===== src/rtl/controller_write_pingpong.sv =====
// Write-side frame buffer controller: packs R,G,B bytes into pixel words and fills buffer 0/1.
// Define PINGPONG_EN for two-buffer alternation; otherwise only buffer 0 is used.
module controller_write_pingpong #(
  parameter int AW = 8,
  parameter int DW = 8
) (
  input  logic            clock,
  input  logic            reset,
  input  logic [3:0]      AIPIn,
  input  logic [3:0]      AILIn,
  input  logic [DW-1:0]   DataIn,
  input  logic            DataValid,
  output logic            DataReady,
  output logic            WE0,
  output logic            WE1,
  output logic [AW-1:0]   WAddr,
  output logic [3*DW-1:0] WData,
  output logic            Buf0Full,
  output logic            Buf1Full,
  input  logic            Buf0Empty,
  input  logic            Buf1Empty
);

  localparam logic [1:0] S_IDLE = 2'd0;
  localparam logic [1:0] S_FILL = 2'd1;
  localparam logic [1:0] S_WAIT = 2'd2;

  logic [1:0]      state;
  logic [1:0]      phase;
  logic [DW-1:0]   r_q;
  logic [DW-1:0]   g_q;
  logic [AW-1:0]   addr;
  logic [3:0]      px;
  logic [3:0]      ln;
  logic [3:0]      aip;
  logic [3:0]      ail;
  logic            full0;
  logic            full1;
  logic            tgt;
  logic            we0_q;
  logic [AW-1:0]   waddr_q;
  logic [3*DW-1:0] wdata_q;

  logic tgt_full;
  logic accept;
  logic pix_wr;
  logic frame_end;
  logic size_ok;
  logic other_busy;

  assign tgt_full  = tgt ? full1 : full0;
  assign DataReady = (state == S_FILL) && !tgt_full;
  assign accept    = DataValid && DataReady;
  assign pix_wr    = accept && (phase == 2'd2);
  assign frame_end = pix_wr && (px == aip - 4'd1) && (ln == ail - 4'd1);
  assign size_ok   = (AIPIn != '0) && (AILIn != '0);

  assign WE0      = we0_q;
  assign WAddr    = waddr_q;
  assign WData    = wdata_q;
  assign Buf0Full = full0;

`ifdef PINGPONG_EN
  logic we1_q;

  // Next target is the other buffer; an Empty arriving on the completing edge frees it.
  assign other_busy = tgt ? (full0 && !Buf0Empty) : (full1 && !Buf1Empty);
  assign WE1        = we1_q;
  assign Buf1Full   = full1;

  always_ff @(posedge clock or negedge reset) begin
    if (!reset) begin
      tgt   <= 1'b0;
      full1 <= 1'b0;
      we1_q <= 1'b0;
    end else begin
      we1_q <= pix_wr && tgt;
      if (frame_end)
        tgt <= !tgt;
      if (frame_end && tgt)
        full1 <= 1'b1;
      else if (Buf1Empty)
        full1 <= 1'b0;
    end
  end
`else
  logic unused_buf1empty;

  assign unused_buf1empty = Buf1Empty;
  assign other_busy       = 1'b1;
  assign tgt              = 1'b0;
  assign full1            = 1'b0;
  assign WE1              = 1'b0;
  assign Buf1Full         = 1'b0;
`endif

  // Frame-complete set takes priority over a same-edge Empty clear.
  always_ff @(posedge clock or negedge reset) begin
    if (!reset)
      full0 <= 1'b0;
    else if (frame_end && !tgt)
      full0 <= 1'b1;
    else if (Buf0Empty)
      full0 <= 1'b0;
  end

  always_ff @(posedge clock or negedge reset) begin
    if (!reset) begin
      state   <= S_IDLE;
      phase   <= '0;
      r_q     <= '0;
      g_q     <= '0;
      addr    <= '0;
      px      <= '0;
      ln      <= '0;
      aip     <= '0;
      ail     <= '0;
      we0_q   <= 1'b0;
      waddr_q <= '0;
      wdata_q <= '0;
    end else begin
      we0_q <= pix_wr && !tgt;
      case (state)
        S_IDLE: begin
          if (size_ok) begin
            aip   <= AIPIn;
            ail   <= AILIn;
            state <= S_FILL;
          end
        end
        S_WAIT: begin
          if (!tgt_full)
            state <= S_FILL;
        end
        S_FILL: begin
          if (accept) begin
            case (phase)
              2'd0: begin
                r_q   <= DataIn;
                phase <= 2'd1;
              end
              2'd1: begin
                g_q   <= DataIn;
                phase <= 2'd2;
              end
              default: begin
                phase   <= 2'd0;
                waddr_q <= addr;
                wdata_q <= {r_q, g_q, DataIn};
                if (frame_end) begin
                  addr <= '0;
                  px   <= '0;
                  ln   <= '0;
                  aip  <= AIPIn;
                  ail  <= AILIn;
                  if (!size_ok)
                    state <= S_IDLE;
                  else if (other_busy)
                    state <= S_WAIT;
                  else
                    state <= S_FILL;
                end else begin
                  addr <= addr + AW'(1);
                  if (px == aip - 4'd1) begin
                    px <= '0;
                    ln <= ln + 4'd1;
                  end else begin
                    px <= px + 4'd1;
                  end
                end
              end
            endcase
          end
        end
        default: state <= S_IDLE;
      endcase
    end
  end

endmodule


===== config.mk =====
export PLATFORM = ihp-sg13g2
export DESIGN_NAME = controller_write_pingpong
export DESIGN_NICKNAME = d
export VERILOG_FILES = /design/src/rtl/controller_write_pingpong.sv
export SDC_FILE = /design/constraint.sdc
export NUM_CORES = 1
export LEC_CHECK = 0
export ABC_CLOCK_PERIOD_IN_PS = 2040
export BUFFER_PORTS_ARGS = -buffer_cell sg13g2_buf_2
export CAP_MARGIN = 20
export CORE_ASPECT_RATIO = 1.25
export CORE_MARGIN = 20
export CORE_UTILIZATION = 56
export DETAILED_ROUTE_END_ITERATION = 8
export GPL_TIMING_DRIVEN = 0
export PLACE_DENSITY = 0.87
export SETUP_SLACK_MARGIN = 0.02
export SYNTH_ARGS = -nofsm -noshare
export SYNTH_HDL_FRONTEND = slang
export SYNTH_SLANG_ARGS = --single-unit

===== constraint.sdc =====
create_clock -name clock -period 2.04 [get_ports clock]
set_input_delay 0.51 -clock clock [delete_from_list [all_inputs] [get_ports clock]]
set_output_delay 0.51 -clock clock [all_outputs]
set_load 0.1 [all_outputs]

==> impl_metrics.env, run 1 <==
export IMPL_outcome="finished with violations"
export IMPL_violations="max-fanout violations"
export IMPL_finalSetupViolCount=0
export IMPL_required_ps=2250
export IMPL_core_um2=10600
export IMPL_die_area_um2=20900
export IMPL_overflow=0
export IMPL_hold_path_cell_count=2
export IMPL_ant_nets=0
export IMPL_synth_area_per_cell_um2=22.9
export IMPL_syn_area_um2=6100
export IMPL_gp_congestion=0.509
export IMPL_rows=30
export IMPL_synthCells=266
export IMPL_min_period_ps=1610
export IMPL_clock_sinks=78
export IMPL_yosysTopAreaCellShare=0.626
export IMPL_viasPerCell=6.17
export IMPL_antenna_found_initial=0
export IMPL_synth_area_leaders="dfrbpq_1, mux2_1, xor2_1, nor2_1, nand2_1"
export IMPL_io_buffers=54
export IMPL_path_clk_slew_ps=30
export IMPL_final_cell_mix="dfrbpq_1, mux2_1, buf_2"
export IMPL_routedWlPerCell_um=27.8
export IMPL_route_detailed_drc=0
export IMPL_swShare=0.332
export IMPL_worstMarginPinSlew_ps=361
export IMPL_nets=382
export IMPL_syn2layout_area_growth_pct=17.2
export IMPL_rsz0062_at_grt="false"
export IMPL_yosysWarnings=1
export IMPL_nWellTaps=0
export IMPL_irDropWorstVdd_mv=4.30
export IMPL_numCtsBuffers=17
export IMPL_vias=2226
export IMPL_wl_um=10000
export IMPL_cts_max_level=4
export IMPL_cts_resized=0
export IMPL_holdWs_ps=288
export IMPL_critPathKind="input port to register"
export IMPL_p_clk_frac=0.153
export IMPL_dp_cells=342
export IMPL_grt_pass1_wl_um=15600
export IMPL_crit_fanout=8
export IMPL_die_h_um=157
export IMPL_postCtsSetupRepairBufs=0
export IMPL_ctsHoldBuffers=0
export IMPL_ys_ff_latch=78
export IMPL_first_iter_violations=149
export IMPL_tns_ps=0
export IMPL_grt_max_degree=17
export IMPL_clock_fmax_ghz=0.623
export IMPL_ioPinCount=58
export IMPL_cts_tree="built"
export IMPL_grt_pass1_vias=2316
export IMPL_die_x_um=133
export IMPL_final_area_um2=7160
export IMPL_drive_above_1_share=0.216
export IMPL_power_density_nw_per_um2=885
export IMPL_cp_end_kind="register"
export IMPL_setup_worst_path_end="WData[16]"
export IMPL_drv_slew=0
export IMPL_combPwrFrac=0.342
export IMPL_synth_distinct_cells=30
export IMPL_intPower_uw=4230
export IMPL_instances_no_fill=361
export IMPL_skew_ps=3.49
export IMPL_firstDrtPassIters=4
export IMPL_hold_path_class="register to register"
export IMPL_p_switching_uw=2100
export IMPL_period_share=0.787
export IMPL_crit_path_start_kind="input port"
export IMPL_rr_endpoint="addr[3]"
export IMPL_rr_startpoint="state[0]"
export IMPL_slew_headroom=0.856
export IMPL_dpl_instance_area_um2=6750
export IMPL_r2r_slack_ps=440
export IMPL_arrival_ps=1820
export IMPL_diodes=0
export IMPL_root_buffer="buf_4"
export IMPL_grt_usage=0.0694
export IMPL_clock_latency_ps=330
export IMPL_cts_path_max_buffers=2
export IMPL_synth_top_cell_by_area="dfrbpq_1"
export IMPL_hold_violations=0
export IMPL_drv_fanout=1
export IMPL_layout_commonest_cell="dfrbpq_1"
export IMPL_worstRegToRegCells=9
export IMPL_power_frac_seq=0.504
export IMPL_yosysSeqAreaShare=0.626
export IMPL_dp_hpwl_um=7800
export IMPL_crit_start="DataValid"
export IMPL_maxCapViolCount=0
export IMPL_initial_utilization=0.578
export IMPL_power_leakage_uw=0.271
[final cells by class]
type | count | area [µm²]
Inverter | 4 | 21.8
Clock inverter | 2 | 10.9
Fill cell | 435 | 3400
Multi-Input combinational cell | 173 | 2160
Clock buffer | 17 | 392
Timing Repair Buffer | 75 | 642
Sequential cell | 78 | 3820
Buffer | 10 | 88.9
Tie cell | 2 | 14.5
[layer usage]
layer / GRT usage / wire (µm)
Metal5: 0 / 0
Metal4: 0 / 106
Metal3: 0.103 / 4290
Metal2: 0.185 / 5650
[synth_stat cells, drive strengths merged]
library cell	count
dfrbpq	78
mux2	55
nor2	19
nand2	16
o21ai	12
buf	10
xor2	10
nand2b	8
nor4	7
nand3	6
nor2b	6
nor3	6
a21o	5
xnor2	5
a21oi	4
inv	4
nand4	4
or2	4
a22oi	2
and2	1
and4	1
nand3b	1
or3	1
tielo	1
[cell families (layout without fill, tap and decap cells)]
logic type	after synthesis	in the layout	synth area share
multiplexers	55	55	0.163
AND/OR/NAND/NOR	80	80	0.117
flip-flops	78	78	0.626
buffers and inverters	14	108	0.0181
AO/OA/AOI/OAI	23	23	0.0380
other	1	2	0.00119
XOR/XNOR	15	15	0.0357
[worst min path at each step]
stage,from,end,slack [ps]
3_3_place_gp,WAddr[2],WAddr[2],270
2_1_floorplan,addr[2],addr[2],280
6_report,WAddr[2],WAddr[2],290
5_1_grt,WAddr[2],WAddr[2],310
3_5_place_dp,WAddr[2],WAddr[2],280
4_1_cts,WAddr[2],WAddr[2],290
[power groups by stage]
stage               combinational, µW  clock (µW)  sequential, µW
global placement                 2110           0            3190
finish                           2170         971            3190
CTS                              2180         981            3200
detailed placement               2170           0            3210
global route                     2280        1030            3250
floorplan                         813           0            4080
[stage by stage]
stage / worst slack (ps) / total power [µW] / utilization
5_1_grt: 264 / 6550 / 0.678
4_1_cts: 415 / 6360 / 0.678
6_report: 435 / 6330 / 0.678
3_5_place_dp: 66.7 / 5380 / 0.640
2_1_floorplan: 391 / 4890 / -
3_3_place_gp: 145 / 5290 / 0.625
[critical path, stage by stage]
cell,delay (ps)
buf_2,60
nor2b_1,90
nand3_1,60
buf_4,110
buf_1,120
buf_1,210
buf_1,180
buf_1,260
mux2_1,220
[registers in the layout (all words and copies together) (netlist names)]
signal,count
state,2
Buf0Full,1
px,4
g_q,8
WAddr,8
phase,2
ail,4
aip,4
r_q,8
ln,4
addr,8
WData,24
WE0,1
Note: power is estimated with default switching activity, not from simulation.
==> run 2, diff against run 1 <==
ABC_CLOCK_PERIOD_IN_PS = 1300   (was 2040)
CORE_UTILIZATION = 50   (was 56)
PLACE_DENSITY = 0.82   (was 0.87)
clock period = 1.3 ns   (was 2.04 ns; I/O delays follow)
==> run 2 against run 1 <==
Power increased by 65%. Hold slack worse by 110 ps. Critical path depth shrank 1. Setup slack got worse by 530 ps. Cell area rose by 8.0%. Final cell count up 10%. Largest cell class unchanged. Clock skew grew 0.68 ps. Sequential cell count did not move. Combinational power up 72%. Register-to-register slack worse by 540 ps. Via count is 9.9% higher. The flow finishes with violations (max-fanout violations, negative setup slack). Clock-buffer cell count rose by 13.
==> impl_metrics.env, run 2 (same netlist as run 1, synthesis figures left out) <==
export IMPL_final_cell_mix="dfrbpq_1, buf_2, mux2_1"
export IMPL_nWellTaps=0
export IMPL_path_clk_slew_ps=30
export IMPL_cp_end_kind="register"
export IMPL_required_ps=1510
export IMPL_drv_fanout=1
export IMPL_die_area_um2=22700
export IMPL_die_h_um=164
export IMPL_syn2layout_area_growth_pct=26.6
export IMPL_gp_congestion=0.512
export IMPL_first_iter_violations=233
export IMPL_drv_slew=0
export IMPL_initial_utilization=0.529
export IMPL_crit_path_start_kind="register"
export IMPL_io_buffers=54
export IMPL_ant_nets=0
export IMPL_holdWs_ps=179
export IMPL_grt_usage=0.0701
export IMPL_wl_metal3_um=4770
export IMPL_drive_above_1_share=0.287
export IMPL_grt_max_degree=17
export IMPL_numCtsBuffers=17
export IMPL_clock_sinks=78
export IMPL_irDropWorstVdd_mv=7.69
export IMPL_clock_fmax_ghz=0.715
export IMPL_vias=2447
export IMPL_crit_start="px[2]"
export IMPL_rows=31
export IMPL_worstRegToRegCells=8
export IMPL_metal2Wirelength_um=5980
export IMPL_ioPinCount=58
export IMPL_hold_path_class="input port to register"
export IMPL_slew_headroom=0.895
export IMPL_nets=405
export IMPL_grt_pass1_wl_um=17200
export IMPL_route_detailed_drc=0
export IMPL_worstMarginPinSlew_ps=264
export IMPL_layout_commonest_cell="dfrbpq_1"
export IMPL_grt_pass1_vias=2530
export IMPL_skew_ps=4.17
export IMPL_diodes=0
export IMPL_setup_worst_path_end="ail[0]"
export IMPL_antenna_found_initial=0
export IMPL_rsz0062_at_grt="true"
export IMPL_nFillCells=506
export IMPL_die_x_um=139
export IMPL_core_um2=11500
export IMPL_maxCapViolCount=0
export IMPL_critPathKind="register to register"
export IMPL_cts_path_max_buffers=2
export IMPL_largest_reg_flops=24
export IMPL_hold_violations=0
export IMPL_crit_fanout=8
export IMPL_min_period_ps=1400
export IMPL_rr_startpoint="px[2]"
export IMPL_violations="max-fanout violations, negative setup slack"
export IMPL_clock_latency_ps=330
export IMPL_cts_max_level=4
export IMPL_routedWlPerCell_um=28.7
export IMPL_worst_slack_ps=-99.3
export IMPL_dp_hpwl_um=7830
export IMPL_power_density_nw_per_um2=1350
export IMPL_wl_um=11400
export IMPL_place_ws_ps=-501
export IMPL_r2r_slack_ps=-100
export IMPL_cts_tree="built"
export IMPL_outcome="finished with violations"
export IMPL_wl_metal4_um=615
export IMPL_root_buffer="buf_4"
export IMPL_finalSetupViolCount=8
export IMPL_period_share=1.08
export IMPL_overflow=0
export IMPL_arrival_ps=1610
export IMPL_firstDrtPassIters=4
export IMPL_rr_endpoint="ail[0]"
export IMPL_viasPerCell=6.16
export IMPL_power_leakage_uw=0.301
## run 2: final cells by class
class	instances	area (µm²)	area share
clock inverter	2	10.9	0.00141
tie	2	14.5	0.00188
inverter	4	21.8	0.00282
timing repair buffer	98	982	0.127
buffer	10	142	0.0183
sequential	78	3830	0.496
multi-input combinational	173	2240	0.289
clock buffer	30	486	0.0629
## run 2: how the worst min path moves through the flow
stage | startpoint | endpoint | depth (start not counted) | slack (ps)
after global placement | WAddr[2] | WAddr[2] | 2 | 270
after global routing | AILIn[3] | ail[3] | 2 | 150
after detailed placement | addr[2] | addr[2] | 2 | 300
final | Buf0Empty | Buf0Full | 3 | 180
after floorplan | addr[2] | addr[2] | 2 | 280
after CTS | Buf0Empty | Buf0Full | 3 | 170
## run 2: critical path: stages, from the launching register on
cell	delay (ps)
dfrbpq_1	230
nor2b_2	150
mux2_1	120
a21o_2	120
nand4_1	130
buf_1	110
o21ai_1	110
buf_4	160
mux2_1	170
## run 2: stage by stage
stage	setup TNS, ps	utilization	std cells	instance area, µm²	total power, µW
2_1_floorplan	-806	-	267	6120	7680
3_3_place_gp	-28130	0.573	321	6610	8330
3_5_place_dp	-20640	0.586	342	6760	8450
4_1_cts	-386	0.653	389	7530	10300
5_1_grt	-1660	0.670	397	7730	10800
6_report	-771	0.670	397	7730	10500
## run 2: power breakdown
group | internal, µW | switching (µW)
Sequential | 4600 | 438
Clock | 1040 | 650
Combinational | 1340 | 2390
Total | 6980 | 3480
## run 2: metal layers
metal   vias up  share of wire  track usage
Metal1     1235              -            -
Metal2     1119           0.53        0.183
Metal3       91           0.42        0.107
Metal4        2          0.054     0.000624
Metal5        -         0.0021            0
## run 2: what timing repair did
action | 4_1_cts | 5_1_grt
setup buffers | 15 | 10
setup endpoints to repair | 59 | 55
pin swaps | 7 | 8
hold buffers | 0 | 0
resized for setup | 33 | 22
==> run 3, diff against run 2 <==
TNS_END_PERCENT = 50   (was not set)
==> run 3 against run 2 <==
The run still ends with max-fanout violations, negative setup slack unresolved. Clock power about the same. Sequential cell count unchanged. Non-clock buffer count decreased by 2. Via count decreased by 1.3%. Core utilization decreased by 0.28 points. First-iteration DRC count decreased by 1.7%. Combinational power about the same. Fmax decreased by 0.29%. Sequential share of layout area increased by 0.21 points.
==> impl_metrics.env, run 3 (same netlist as run 1, synthesis figures left out) <==
export IMPL_worstMarginPinSlew_ps=256
export IMPL_overflow=0
export IMPL_skew_ps=2.41
export IMPL_violations="max-fanout violations, negative setup slack"
export IMPL_holdWs_ps=175
export IMPL_vias=2415
export IMPL_diodes=0
export IMPL_cts_path_max_buffers=2
export IMPL_die_area_um2=22700
export IMPL_clock_sinks=78
export IMPL_min_period_ps=1400
export IMPL_power_total_uw=10400
export IMPL_cts_max_level=4
export IMPL_die_x_um=139
export IMPL_power_leakage_uw=0.302
export IMPL_grtUsagemetal4=0.000624
export IMPL_power_density_nw_per_um2=1360
export IMPL_path_clk_slew_ps=30
export IMPL_routedWlPerCell_um=28.6
export IMPL_p_clk_frac=0.162
export IMPL_metal2_usage=0.183
export IMPL_io_buffers=54
export IMPL_grt_max_degree=17
export IMPL_outcome="finished with violations"
export IMPL_rows=31
export IMPL_irDropWorstVdd_mv=7.72
export IMPL_multi_input_comb_area_um2=2240
export IMPL_rsz0062_at_grt="true"
export IMPL_initial_utilization=0.529
export IMPL_crit_fanout=8
export IMPL_first_iter_violations=229
export IMPL_antenna_found_initial=0
export IMPL_swShare=0.333
export IMPL_drv_slew=0
export IMPL_clock_latency_ps=330
export IMPL_root_buffer="buf_4"
export IMPL_seqCellArea_um2=3830
export IMPL_p_switching_uw=3480
export IMPL_grt_pass1_wl_um=17200
export IMPL_cp_end_kind="register"
export IMPL_route_detailed_drc=0
export IMPL_power_frac_seq=0.483
export IMPL_cts_tree="built"
export IMPL_finalSetupViolCount=8
export IMPL_combPwrFrac=0.355
export IMPL_gp_congestion=0.512
export IMPL_layout_commonest_cell="dfrbpq_1"
export IMPL_core_um2=11500
export IMPL_viasPerCell=6.11
export IMPL_hold_violations=0
export IMPL_die_h_um=164
export IMPL_syn2layout_area_growth_pct=26.0
export IMPL_worst_slack_ps=-103
export IMPL_slew_headroom=0.898
export IMPL_largest_reg_flops=24
export IMPL_ant_nets=0
export IMPL_ctsHoldBuffers=0
export IMPL_nWellTaps=0
export IMPL_intPower_uw=6960
export IMPL_wl_um=11300
export IMPL_grt_util_metal3=0.107
export IMPL_critPathKind="register to register"
export IMPL_crit_path_start_kind="register"
export IMPL_grt_busiest_layer="Metal2"
export IMPL_hold_path_class="input port to register"
export IMPL_dp_hpwl_um=7830
export IMPL_final_cell_mix="dfrbpq_1, buf_2, mux2_1"
export IMPL_ioPinCount=58
export IMPL_fin_util=0.667
export IMPL_drv_fanout=1
export IMPL_nets=403
export IMPL_period_share=1.08
export IMPL_firstDrtPassIters=4
export IMPL_clock_fmax_ghz=0.713
export IMPL_grt_usage=0.0701
export IMPL_grt_pass1_vias=2530
export IMPL_arrival_ps=1620
export IMPL_maxCapViolCount=0
export IMPL_drive_above_1_share=0.289
export IMPL_numCtsBuffers=17
export IMPL_nFillCells=510
export IMPL_tns_ps=-795
export IMPL_required_ps=1520
==> run 3: layout make-up <==
type                       count  share of cell area
sequential                    78               0.498
inverter                       4             0.00283
tie                            2             0.00189
buffer                        10              0.0177
clock inverter                 2             0.00142
multi-input combinational    173               0.291
timing repair buffer          96               0.124
clock buffer                  30              0.0632
==> run 3: final timing paths <==
kind / depth (start not counted) / start / slack [ps] / to
worst max-delay path: 8 / px[2] / -100 / ail[0]
worst min-delay path: 3 / Buf0Empty / 170 / Buf0Full
worst max register to register: 8 / px[2] / -100 / ail[0]
worst min register to register: 1 / r_q[5] / 320 / WData[21]
max in group asynchronous: 5 / reset / 300 / ail[1]
min in group asynchronous: 3 / reset / 440 / px[0]
==> run 3: critical path, stage by stage, from the launching register on <==
cell,delay [ps]
dfrbpq_1,230
nor2b_2,150
mux2_1,120
a21o_2,120
nand4_1,120
buf_1,110
o21ai_1,110
buf_4,160
mux2_1,170
==> run 3: per-stage QoR <==
step / instance area [µm²] / std cells / setup WS [ps]
finish: 7690 / 395 / -103
global route: 7690 / 395 / -182
CTS: 7530 / 389 / -51.0
detailed placement: 6760 / 342 / -501
global placement: 6610 / 321 / -370
floorplan: 6120 / 267 / -101
==> run 3: power by group through the flow <==
stage,sequential [µW],combinational [µW],clock (µW)
5_1_grt,5120,3880,1820
2_1_floorplan,6400,1280,0
6_report,5040,3710,1690
3_3_place_gp,5000,3330,0
3_5_place_dp,5040,3400,0
4_1_cts,5030,3570,1710
==> run 3: layer usage <==
layer | share of wire | wire, µm
Metal2 | 0.55 | 6230
Metal3 | 0.42 | 4790
Metal4 | 0.025 | 281
Metal5 | 0 | 0
==> run 3: repair_timing <==
action / CTS / global route
pin swaps: 7 / 8
setup buffers: 15 / 8
endpoints found under the setup margin: 59 / 55
gates resized for setup: 33 / 22
hold endpoints to repair: 0 / 0
